[config.mk]
export PLATFORM = asap7
export DESIGN_NAME = lut_interp_reader
export DESIGN_NICKNAME = d
export VERILOG_FILES = /design/src/rtl/lut_interp_reader_pkg.sv /design/src/rtl/lut_interp_mac.sv /design/src/rtl/lut_interp_reader.sv
export SDC_FILE = /design/constraint.sdc
export NUM_CORES = 1
export LEC_CHECK = 0
export ABC_AREA = 1
export BUFFER_PORTS_ARGS = -buffer_cell BUFx2_ASAP7_75t_R
export CAP_MARGIN = 10
export CORE_ASPECT_RATIO = 0.75
export CORE_MARGIN = 1
export CORE_UTILIZATION = 60
export CORNER = WC
export DETAILED_ROUTE_END_ITERATION = 12
export PLACE_DENSITY_LB_ADDON = 0.08
export SKIP_CTS_REPAIR_TIMING = 1
export SLEW_MARGIN = 20
export SYNTH_ARGS = -nofsm -noshare
export SYNTH_HDL_FRONTEND = slang
export SYNTH_HIERARCHICAL = 1
export SYNTH_MINIMUM_KEEP_SIZE = 0
export SYNTH_SLANG_ARGS = --single-unit
[constraint.sdc]
# times in ps, capacitances in fF
create_clock -name clk -period 1370 [get_ports clk]
set_clock_uncertainty 15 [all_clocks]
set_input_delay 205.5 -clock clk [delete_from_list [all_inputs] [get_ports clk]]
set_output_delay 205.5 -clock clk [all_outputs]
set_load 5 [all_outputs]
[src/rtl/lut_interp_reader_pkg.sv]
// Shared widths, saturation limits and the clamp helper for the LUT interpolating reader.
package lut_interp_reader_pkg;

  localparam int ADDR_W = 4;
  localparam int FRAC_W = 4;
  localparam int DATA_W = 8;
  localparam int IN_W   = ADDR_W + FRAC_W;
  // (next - base) is DATA_W+1 bits, times an unsigned FRAC_W fraction kept signed.
  localparam int PROD_W = DATA_W + FRAC_W + 2;
  // One extra bit so base + shifted product can never overflow before clamping.
  localparam int SUM_W  = PROD_W + 1;

  localparam logic signed [DATA_W-1:0] SAT_MAX = {1'b0, {(DATA_W-1){1'b1}}};
  localparam logic signed [DATA_W-1:0] SAT_MIN = {1'b1, {(DATA_W-1){1'b0}}};

  // Clamp a wide signed sum into the signed DATA_W output range.
  function automatic logic signed [DATA_W-1:0] sat_to_data(input logic signed [SUM_W-1:0] v);
    logic signed [SUM_W-1:0] hi;
    logic signed [SUM_W-1:0] lo;
    hi = {{(SUM_W-DATA_W){1'b0}}, SAT_MAX};
    lo = {{(SUM_W-DATA_W){1'b1}}, SAT_MIN};
    if (v > hi)
      return SAT_MAX;
    else if (v < lo)
      return SAT_MIN;
    else
      return v[DATA_W-1:0];
  endfunction

endpackage

[src/rtl/lut_interp_mac.sv]
// Combinational interpolation arithmetic: slope times fraction, then shift, add and clamp.
// The caller registers prod between the two halves.
module lut_interp_mac
  import lut_interp_reader_pkg::*;
(
  input  logic signed [DATA_W-1:0] base,
  input  logic signed [DATA_W-1:0] next_data,
  input  logic        [FRAC_W-1:0] frac,
  output logic signed [PROD_W-1:0] prod,
  input  logic signed [DATA_W-1:0] acc_base,
  input  logic signed [PROD_W-1:0] acc_prod,
  output logic signed [DATA_W-1:0] y
);

  logic signed [DATA_W:0]    diff;
  logic signed [FRAC_W:0]    frac_s;
  logic signed [SUM_W-1:0]   shifted;
  logic signed [SUM_W-1:0]   sum;

  // Segment slope scaled by the fraction; the fraction is zero-extended so it stays positive.
  always_comb begin
    diff   = {next_data[DATA_W-1], next_data} - {base[DATA_W-1], base};
    frac_s = {1'b0, frac};
    prod   = PROD_W'(diff) * PROD_W'(frac_s);
  end

  // Arithmetic shift floors toward -inf, then the sum is clamped to the output range.
  always_comb begin
    shifted = SUM_W'(acc_prod >>> FRAC_W);
    sum     = shifted + SUM_W'(acc_base);
    y       = sat_to_data(sum);
  end

endmodule

[src/rtl/lut_interp_reader.sv]
// Three-stage streaming reader: address the LUT, form the scaled slope, then add and clamp.
// Every stage moves together on adv, so back-pressure freezes the whole pipe.
module lut_interp_reader
  import lut_interp_reader_pkg::*;
(
  input  logic                     clk,
  input  logic                     rst,
  input  logic                     in_valid,
  output logic                     in_ready,
  input  logic        [IN_W-1:0]   in_x,
  output logic        [ADDR_W-1:0] lut_addr,
  input  logic signed [DATA_W-1:0] lut_base,
  input  logic signed [DATA_W-1:0] lut_next,
  output logic                     out_valid,
  input  logic                     out_ready,
  output logic signed [DATA_W-1:0] out_y
);

  logic                     adv;
  logic        [FRAC_W-1:0] frac1;
  logic                     v1;
  logic signed [PROD_W-1:0] prod2;
  logic signed [DATA_W-1:0] base2;
  logic                     v2;
  logic signed [PROD_W-1:0] prod_c;
  logic signed [DATA_W-1:0] y_c;

  assign adv      = !out_valid || out_ready;
  assign in_ready = adv;

  lut_interp_mac u_mac (
    .base      (lut_base),
    .next_data (lut_next),
    .frac      (frac1),
    .prod      (prod_c),
    .acc_base  (base2),
    .acc_prod  (prod2),
    .y         (y_c)
  );

  // S1: split the sample into LUT address and fraction.
  always_ff @(posedge clk) begin
    if (rst) begin
      lut_addr <= '0;
      frac1    <= '0;
      v1       <= 1'b0;
    end else if (adv) begin
      lut_addr <= in_x[IN_W-1:FRAC_W];
      frac1    <= in_x[FRAC_W-1:0];
      v1       <= in_valid;
    end
  end

  // S2: capture the LUT pair as base and scaled slope.
  always_ff @(posedge clk) begin
    if (rst) begin
      prod2 <= '0;
      base2 <= '0;
      v2    <= 1'b0;
    end else if (adv) begin
      prod2 <= prod_c;
      base2 <= lut_base;
      v2    <= v1;
    end
  end

  // S3: publish the clamped result; out_y only moves when a real sample arrives.
  always_ff @(posedge clk) begin
    if (rst) begin
      out_valid <= 1'b0;
      out_y     <= '0;
    end else if (adv) begin
      out_valid <= v2;
      if (v2)
        out_y <= y_c;
    end
  end

endmodule

==> summary.md, run 1 <==
| Metric | Value |
|---|---|
| Status | finished clean |
| Min-Delay Path Depth | 1 |
| Vias in the first global route | 3396 |
| Final Setup Violations | 0 |
| Commonest non-fill, non-tap cell in the layout | INVx1 |
| Worst-Skew Late Latency | 79 ps |
| ANT nets after route | 0 |
| Reg2Reg Launch Point | frac1[2]$_SDFFE_PP0P_ |
| Initial DRT Pass Iterations | 2 |
| # rows | 30 |
| Share of cells above drive strength 1 | 29.3% |
| Worst-path cell chain | BUFx2, INVx1, NAND2x1, OAI21x1, OAI21x1, OAI21x1, NAND2x1, AO22x1, FAx1, AND2x2, AOI21x1, INVx1, AO21x1, NAND2x1, FAx1, XOR2x2, INVx1, NOR2x1, NAND2x1, OAI21x1, XOR2x2, XOR2x2, OAI21x1, AOI21x1 |
| CTS Buf Count | 5 |
| Critical hold path startpoint | v1$_SDFFE_PP0P_ |
| CP Max Fanout | 6 |
| Period utilisation layout | 83.8% |
| Drc violations | 0 |
| Synthesis warning total | 33 |
| Worst Path Arrival | 1186 ps |
| Chip Height | 10.4 um |
| Io pins | 42 |
| Routed len/inst | 1.45 um |
| 1st-iter DRT viols | 35 |
| Critical path startpoint category | input port |
| Slowest CP cell | FAx1 |
| Port-buffer cells | 41 |
| HPWL Detailed | 733 um |
| Post-Syn Area | 56.5 um2 |
| RSZ-0062 raised after global routing | false |
| Core area | 90.1 um2 |
| Req. time, crit path | 1409 ps |
| R2r endpoint | prod2[11]$_SDFFE_PP0P_ |
| Slew Limit Fails | 0 |
| Mean post-synth cell area | 0.117 um2 |
| Max_cap viols | 0 |
| Reg2reg path depth | 17 |
| Cell Count, Final, Fillers Out | 576 |
| Leak pwr | 644 nW |
| Hold Fails Final Rpt | 0 |
| Worst-path clk slew | 33 ps |
| Initial Util | 62.7% |
| Hold WC Path Type | register to register |
| Worst-Margin Slew | 226 ps |
| Die width | 13.2 um |
| Nets@finish | 564 |
| DR vias | 3538 |
| CP dominant cell by count | OAI21x1 |
| Rel. slew slack | 29.5% |
| Die ar. | 137 um2 |
| Synth Instances | 482 |
| Minimum clock period after layout | 1148 ps |
| First-pass GRT wire length | 1480 um |
| Drt total wl | 833 um |
| Filler cells | 543 |
| Setup tns final | 0 ps |
| Final GP Congestion | 0.553 |
| Area Overhead vs Synth | 5.84% |
| Fmax | 871 MHz |
| Largest net degree at the start of global routing | 37 |
| Syn Nets | 530 |
| CP Capture Type | register |
| Max Buffers Root-to-Sink | 2 |
| CTS Sinks | 37 |
| Pwr Total | 0.104 mW |
| Most frequent cells in the layout | INVx1 (103), OAI21x1 (58), AOI21x1 (44), BUFx2 (43), DFFHQNx1 (37) |
| CP peak stage delay | 168 ps |
| CP Class | input port to register |
| WHS Endpoint | v1$_SDFFE_PP0P_ |
| Pwr/cell area | 1750 nW/um2 |
| Root buffer cell | BUFx4 |
| CTS tree | done |
| Vias per std cell | 6.14 |
| CTS H-tree depth | 2 |
| Placed insts | 567 |
| FF-to-FF setup slack | 450 ps |
| Maximum VDD drop | 1.01 mV |
| ANT cells | 0 |
| Gr ovfl total | 0 |
| GRT Overall Usage | 8.00% |
[registers in the layout, indices dropped and copies added, names as in the netlist]
name       flops
out_valid      1
out_y          8
frac1          4
base2          8
v2             1
v1             1
prod2         10
lut_addr       4
[critical path, delay by kind of cell]
| kind | cells | cell delay (ps) |
|---|---|---|
| xor gates and xnor gates | 3 | 170 |
| buffers and inverters | 4 | 96 |
| and+or+nand+nor | 6 | 188 |
| AOI/OAI and AO/OA | 9 | 248 |
| adders and majority gates | 2 | 275 |
[area by class of cell]
class | count | area [um2] | area share, %
tap | 60 | 1.75 | 2.93
multi-input combinational | 322 | 38.3 | 64.1
sequential | 37 | 10.8 | 18.1
timing repair buffer | 44 | 3.53 | 5.90
clock buffer | 7 | 0.700 | 1.17
inverter | 106 | 4.71 | 7.88
[report_power, final]
group	switching [mW]	internal, mW
Combinational	0.0321	0.0258
Sequential	0.00201	0.0293
Clock	0.00789	0.00675
Total	0.0420	0.0619
[how the worst max path moves through the flow]
| stage | to | slack [ps] | from |
|---|---|---|---|
| finish | prod2[11]$_SDFFE_PP0P_ | 222 | lut_base[2] |
| global route | prod2[11]$_SDFFE_PP0P_ | 176 | lut_base[2] |
| CTS | prod2[11]$_SDFFE_PP0P_ | 224 | lut_base[2] |
| detailed placement | prod2[11]$_SDFFE_PP0P_ | 140 | lut_base[2] |
| global placement | prod2[11]$_SDFFE_PP0P_ | 177 | lut_base[2] |
| floorplan | prod2[11]$_SDFFE_PP0P_ | 265 | lut_base[2] |
[per-stage QoR]
stage                     hold slack (ps)  worst slack [ps]  cell area (um2)  utilization (%)
after floorplan                      59.4               265             56.5                -
after global placement               61.7               177             58.6             65.0
after detailed placement             63.0               140             58.6             65.0
after CTS                            63.1               224             59.3             65.8
after global routing                 66.0               176             59.8             66.3
final                                62.4               222             59.8             66.3
[layer usage]
layer | up-vias | GRT usage, % | routed length, um
M7 | - | 0 | 0
M6 | 0 | 0 | 0
M5 | 0 | 1.85 | 21
M4 | 24 | 2.86 | 55
M3 | 119 | 14.2 | 368
M2 | 1894 | 20.3 | 388
M1 | 1501 | - | -
Note: power is estimated with default switching activity, not from simulation.
==> run 2: changes to the inputs <==
Clock period 1370 ps to 1130 ps, I/O delays scaled along.
==> summary.md, run 2 (same netlist as run 1, synthesis figures left out) <==
| Metric | Value |
|---|---|
| Pwr Total | 0.127 mW (was 0.104 mW) |
| Clock power share | 14.0% (about the same) |
| Crit path buffers/inverters | 5 (was 4) |
| Filler cells | 539 (was 543) |
| Worst-Margin Slew | 236 ps (was 226 ps) |
| Nets@finish | 574 (was 564) |
| HPWL Detailed | 740 um (was 733 um) |
| Slew Limit Fails | 0 (unchanged) |
| Core area | 90.1 um2 (unchanged) |
| Minimum clock period after layout | 1057 ps |
| Final Setup Violations | 0 (unchanged) |
| ANT cells | 0 (unchanged) |
| P_int | 0.0756 mW (was 0.0619 mW) |
| Share of cells above drive strength 1 | 30.6% (was 29.3%) |
| Worst Path Arrival | 1095 ps (was 1186 ps) |
| DR vias | 3556 (was 3538) |
| CTS H-tree depth | 2 (unchanged) |
| Fmax | 946 MHz |
| Comb power frac | 56.2% (was 55.9%) |
| Status | finished clean (unchanged) |
| 1st-iter DRT viols | 43 (was 35) |
| Min-Delay Path Depth | 1 (unchanged) |
| Drt total wl | 831 um (was 833 um) |
| Max reg flops | 10 (unchanged) |
| Hold WS | 62.2 ps (was 62.4 ps) |
| CP peak stage delay | 148 ps (was 168 ps) |
| Switching power share of the total | 40.1% (was 40.2%) |
| Max Buffers Root-to-Sink | 2 (unchanged) |
| Regs by FF count | prod2 x10, base2 x8, out_y x8 (unchanged) |
| Period utilisation layout | 93.5% |
| CTS tree | done (unchanged) |
| Worst-path cell chain | BUFx2, INVx3, NOR2x1, AO21x1, INVx1, OAI21x1, NAND2x1, AO22x1, FAx1, AND2x2, AOI21x1, INVx1, AO21x1, NAND2x1, FAx1, XOR2x2, INVx1, NOR2x1, NAND2x1, OAI21x1, XOR2x2, XOR2x2, OAI21x1, AOI21x1 (was BUFx2, INVx1, NAND2x1, OAI21x1, OAI21x1, OAI21x1, NAND2x1, AO22x1, FAx1, AND2x2, AOI21x1, INVx1, AO21x1, NAND2x1, FAx1, XOR2x2, INVx1, NOR2x1, NAND2x1, OAI21x1, XOR2x2, XOR2x2, OAI21x1, AOI21x1) |
| Rel. slew slack | 26.3% (was 29.5%) |
| P_sw | 0.0512 mW (was 0.0420 mW) |
| Gr ovfl total | 0 (unchanged) |
| Die width | 13.2 um (unchanged) |
| CP Class | input port to register (unchanged) |
| Area Overhead vs Synth | 7.26% (was 5.84%) |
| Routed len/inst | 1.42 um (was 1.45 um) |
| CP Max Fanout | 6 (unchanged) |
| Drc violations | 0 (unchanged) |
| Initial DRT Pass Iterations | 3 (was 2) |
| Die ar. | 137 um2 (unchanged) |
| Most frequent cells in the layout | INVx1 (103), OAI21x1 (58), BUFx2 (52), AOI21x1 (44), DFFHQNx1 (37) (was INVx1 (103), OAI21x1 (58), AOI21x1 (44), BUFx2 (43), DFFHQNx1 (37)) |
| Req. time, crit path | 1168 ps (was 1409 ps) |
| Biggest register | prod2 (unchanged) |
| Reg2reg path depth | 17 (unchanged) |
| Final GP Congestion | 0.562 (was 0.553) |
| Slowest CP cell | FAx1 (unchanged) |
| Worst-Skew Late Latency | 79 ps (about the same) |
| Hold WC Path Type | register to register (unchanged) |
| Largest net degree at the start of global routing | 46 (was 37) |
| RSZ-0062 raised after global routing | false (unchanged) |
| Root buffer cell | BUFx4 (unchanged) |
| Family with the most delay on the worst path | adder cells (unchanged) |
| GRT Overall Usage | 7.70% (was 8.00%) |
| ANT nets after route | 0 (unchanged) |
| WP depth | 24 (unchanged) |
| Hold Fails Final Rpt | 0 (unchanged) |
| Pwr/cell area | 2100 nW/um2 (was 1750 nW/um2) |
| Commonest non-fill, non-tap cell in the layout | INVx1 (unchanged) |
| CP Capture Type | register (unchanged) |
| # rows | 30 (unchanged) |
| Port-buffer cells | 41 (unchanged) |
| Leak pwr | 657 nW (was 644 nW) |
| First-pass GRT wire length | 1440 um (was 1480 um) |
| Max_cap viols | 0 (unchanged) |
| Maximum VDD drop | 1.17 mV (was 1.01 mV) |
| Vias in the first global route | 3391 (was 3396) |
| Initial Util | 62.7% (unchanged) |
| CTS Sinks | 37 (unchanged) |
| Worst-path clk slew | 33 ps (about the same) |
| Critical path startpoint category | input port (unchanged) |
| Vias per std cell | 6.07 (was 6.14) |
| Sequential share of power | 29.9% (was 30.1%) |
| Chip Height | 10.4 um (unchanged) |
| CTS Buf Count | 5 (unchanged) |
| Io pins | 42 (unchanged) |
run 2: power by group through the flow:
stage	Clock, mW	Sequential [mW]	Combinational [mW]
2_1_floorplan	0	0.0389	0.0646
3_3_place_gp	0	0.0392	0.0710
3_5_place_dp	0	0.0392	0.0719
4_1_cts	0.0181	0.0381	0.0721
5_1_grt	0.0188	0.0383	0.0755
6_report	0.0178	0.0380	0.0716
run 2: path summary, 6_finish.rpt:
check	endpoint	slack, ps	from
hold reg to reg	prod2[12]$_SDFFE_PP0P_	62	prod2[12]$_SDFFE_PP0P_
setup reg to reg	prod2[11]$_SDFFE_PP0P_	214	frac1[2]$_SDFFE_PP0P_
setup / recovery	prod2[11]$_SDFFE_PP0P_	73	lut_next[3]
hold / removal	prod2[12]$_SDFFE_PP0P_	62	prod2[12]$_SDFFE_PP0P_
run 2: through the flow:
stage / setup WS, ps / setup TNS [ps] / util (%) / cell area, um2 / std cells
after floorplan: 61.3 / 0 / - / 56.5 / 482
after global placement: 21.2 / 0 / 65.9 / 59.3 / 577
after detailed placement: -9.64 / -9.64 / 65.9 / 59.3 / 577
after CTS: 74.0 / 0 / 66.6 / 60.0 / 584
after global routing: 36.4 / 0 / 67.2 / 60.6 / 586
final: 73.0 / 0 / 67.2 / 60.6 / 586
run 2: per-layer routing:
layer,vias up,routed length [um],track usage (%),share of wire [%]
M7,-,0,0,0
M6,0,0,0,0
M5,0,15,1.18,1.8
M4,22,61,2.54,7.3
M3,107,379,14.2,46
M2,1905,375,19.6,45
M1,1522,-,-,-
run 2: final cells by class:
class	count	area, um2	area share (%)
well taps	60	1.75	2.89
repair buffers	54	4.33	7.15
flip-flops and latches	37	10.8	17.8
multi-input cells	322	38.3	63.2
inverters	106	4.71	7.78
clock buffers	7	0.700	1.16
==> run 3: changes to the inputs <==
Settings changed: CELL_PAD_IN_SITES_DETAIL_PLACEMENT from default to 0, CELL_PAD_IN_SITES_GLOBAL_PLACEMENT from default to 2, CORE_UTILIZATION 60 to 39.
==> summary.md, run 3 (same netlist as run 1, synthesis figures left out) <==
| Metric | Value |
|---|---|
| Status | finished clean (unchanged) |
| Io pins | 42 (unchanged) |
| Critical hold path startpoint | lut_addr[0]$_SDFFE_PP0P_ (was prod2[12]$_SDFFE_PP0P_) |
| Initial Util | 39.8% (was 62.7%) |
| Largest net degree at the start of global routing | 37 (was 46) |
| Worst-path clk slew | 37 ps (was 33 ps) |
| Worst-path cell chain | BUFx2, XOR2x2, NOR2x1, INVx1, OAI21x1, NAND2x1, AO22x1, FAx1, AND2x2, AOI21x1, INVx1, AO21x1, NAND2x1, FAx1, XOR2x2, INVx1, NOR2x1, NAND2x1, OAI21x1, XOR2x2, XOR2x2, OAI21x1, AOI21x1 (was BUFx2, INVx3, NOR2x1, AO21x1, INVx1, OAI21x1, NAND2x1, AO22x1, FAx1, AND2x2, AOI21x1, INVx1, AO21x1, NAND2x1, FAx1, XOR2x2, INVx1, NOR2x1, NAND2x1, OAI21x1, XOR2x2, XOR2x2, OAI21x1, AOI21x1) |
| CTS tree | done (unchanged) |
| Root buffer cell | BUFx4 (unchanged) |
| Leak pwr | 671 nW (was 657 nW) |
| Hold WC Path Type | register to register (unchanged) |
| CP Capture Type | register (unchanged) |
| Worst Path Arrival | 1074 ps (was 1095 ps) |
| Pwr/cell area | 2180 nW/um2 (was 2100 nW/um2) |
| Routed len/inst | 1.55 um (was 1.42 um) |
| CP peak stage delay | 129 ps (was 148 ps) |
| Core area | 142 um2 (was 90.1 um2) |
| Rel. slew slack | 30.7% (was 26.3%) |
| CP Class | input port to register (unchanged) |
| Reg2reg path depth | 17 (unchanged) |
| ANT nets after route | 0 (unchanged) |
| Most frequent cells in the layout | INVx1 (103), OAI21x1 (58), BUFx2 (58), AOI21x1 (44), DFFHQNx1 (37) (was INVx1 (103), OAI21x1 (58), BUFx2 (52), AOI21x1 (44), DFFHQNx1 (37)) |
| Worst-Skew Late Latency | 82 ps (was 79 ps) |
| # rows | 38 (was 30) |
| Vias in the first global route | 3579 (was 3391) |
| Req. time, crit path | 1169 ps (was 1168 ps) |
| Family with the most delay on the worst path | adder cells (unchanged) |
| CTS Buf Count | 5 (unchanged) |
| Crit path buffers/inverters | 4 (was 5) |
| Worst-Margin Slew | 222 ps (was 236 ps) |
| Nets@finish | 580 (was 574) |
| Port-buffer cells | 41 (unchanged) |
| 1st-iter DRT viols | 20 (was 43) |
| Area after DPL | 60.2 um2 (was 59.3 um2) |
| Drc violations | 0 (unchanged) |
| Share of cells above drive strength 1 | 31.4% (was 30.6%) |
| Drt total wl | 943 um (was 831 um) |
| Die width | 15.9 um (was 13.2 um) |
| Critical path startpoint category | input port (unchanged) |
| Fin area | 61.8 um2 (was 60.6 um2) |
| CTS Sinks | 37 (unchanged) |
| Area Overhead vs Synth | 9.48% (was 7.26%) |
| CTS H-tree depth | 2 (unchanged) |
| Biggest register | prod2 (unchanged) |
| CP Max Fanout | 5 (was 6) |
| Max_cap viols | 0 (unchanged) |
| Final Setup Violations | 0 (unchanged) |
| Min-Delay Path Depth | 1 (unchanged) |
| Chip Height | 12.4 um (was 10.4 um) |
| CP dominant cell by count | XOR2x2 |
| Vias per std cell | 5.85 (was 6.07) |
| FF-to-FF setup slack | 205 ps (was 214 ps) |
| RSZ-0062 raised after global routing | false (unchanged) |
| Slew Limit Fails | 0 (unchanged) |
| Hold Fails Final Rpt | 0 (unchanged) |
| HPWL Detailed | 818 um (was 740 um) |
| WHS Endpoint | lut_addr[0]$_SDFFE_PP0P_ (was prod2[12]$_SDFFE_PP0P_) |
| Worst slack at placement | 7.50 ps (was -9.64 ps) |
| R2r endpoint | prod2[11]$_SDFFE_PP0P_ (unchanged) |
| Initial DRT Pass Iterations | 3 (unchanged) |
| Cell Count, Final, Fillers Out | 608 (was 586) |
| Setup tns final | 0 ps (unchanged) |
| Regs by FF count | prod2 x10, base2 x8, out_y x8 (unchanged) |
| Minimum clock period after layout | 1035 ps (was 1057 ps) |
| Slowest CP cell | FAx1 (unchanged) |
| DR vias | 3558 (was 3556) |
| GRT Overall Usage | 6.37% (was 7.70%) |
| Placed insts | 599 (was 577) |
| Max reg flops | 10 (unchanged) |
| Die ar. | 197 um2 (was 137 um2) |
| Final WS setup | 94.8 ps (was 73.0 ps) |
| ANT cells | 0 (unchanged) |
| Pwr Total | 0.135 mW (was 0.127 mW) |
| Fmax | 966 MHz (was 946 MHz) |
| Gr ovfl total | 0 (unchanged) |
| First-pass GRT wire length | 1630 um (was 1440 um) |
| Commonest non-fill, non-tap cell in the layout | INVx1 (unchanged) |
| Final GP Congestion | 0.543 (was 0.562) |
| Max Buffers Root-to-Sink | 2 (unchanged) |
| Reg2Reg Launch Point | frac1[2]$_SDFFE_PP0P_ (unchanged) |
| Maximum VDD drop | 0.509 mV (was 1.17 mV) |
| Period utilisation layout | 91.6% (was 93.5%) |
-- run 3: changes by cell type in the layout (fill, tap and decap cells not counted) --
cell    before  now
BUFx3        1    0
BUFx2       52   58
BUFx24       0    1
-- run 3: worst max-delay path by stage --
| stage | from | endpoint | slack, ps | depth (start not counted) |
|---|---|---|---|---|
| 2_1_floorplan | lut_base[2] | prod2[11]$_SDFFE_PP0P_ | 61 | 23 |
| 3_3_place_gp | lut_base[0] | prod2[10]$_SDFFE_PP0P_ | 9 | 23 |
| 3_5_place_dp | lut_next[3] | prod2[11]$_SDFFE_PP0P_ | 7 | 23 |
| 4_1_cts | lut_next[3] | prod2[11]$_SDFFE_PP0P_ | 93 | 23 |
| 5_1_grt | lut_base[0] | prod2[10]$_SDFFE_PP0P_ | 57 | 23 |
| 6_report | lut_base[4] | prod2[11]$_SDFFE_PP0P_ | 95 | 23 |
-- run 3: stage by stage --
step	util [%]	hold WS, ps
after floorplan	-	59.4
after global placement	42.5	62.6
after detailed placement	42.5	63.5
after CTS	43.2	64.2
after global routing	43.6	65.2
final	43.6	62.3
-- run 3: layout make-up --
| cell class | count | area, um2 |
|---|---|---|
| flip-flops and latches | 37 | 10.8 |
| repair buffers | 60 | 4.75 |
| multi-input cells | 322 | 38.3 |
| well taps | 76 | 2.22 |
| inverters | 106 | 4.71 |
| clock buffers | 7 | 1.06 |
| fillers | 834 | 80.0 |
-- run 3: metal layers --
| metal | track usage, % | wire length [um] |
|---|---|---|
| M2 | 16.8 | 489 |
| M3 | 11.2 | 392 |
| M4 | 2.05 | 43 |
| M5 | 1.07 | 19 |
| M6 | 0 | 0 |
| M7 | 0 | 0 |
-- run 3: report_power, final --
| part | internal [mW] | switching [mW] | total (mW) |
|---|---|---|---|
| clock network | 0.0145 | 0.0105 | 0.0249 |
| registers | 0.0355 | 0.00243 | 0.0380 |
| logic | 0.0322 | 0.0389 | 0.0716 |
| total | 0.0821 | 0.0518 | 0.135 |
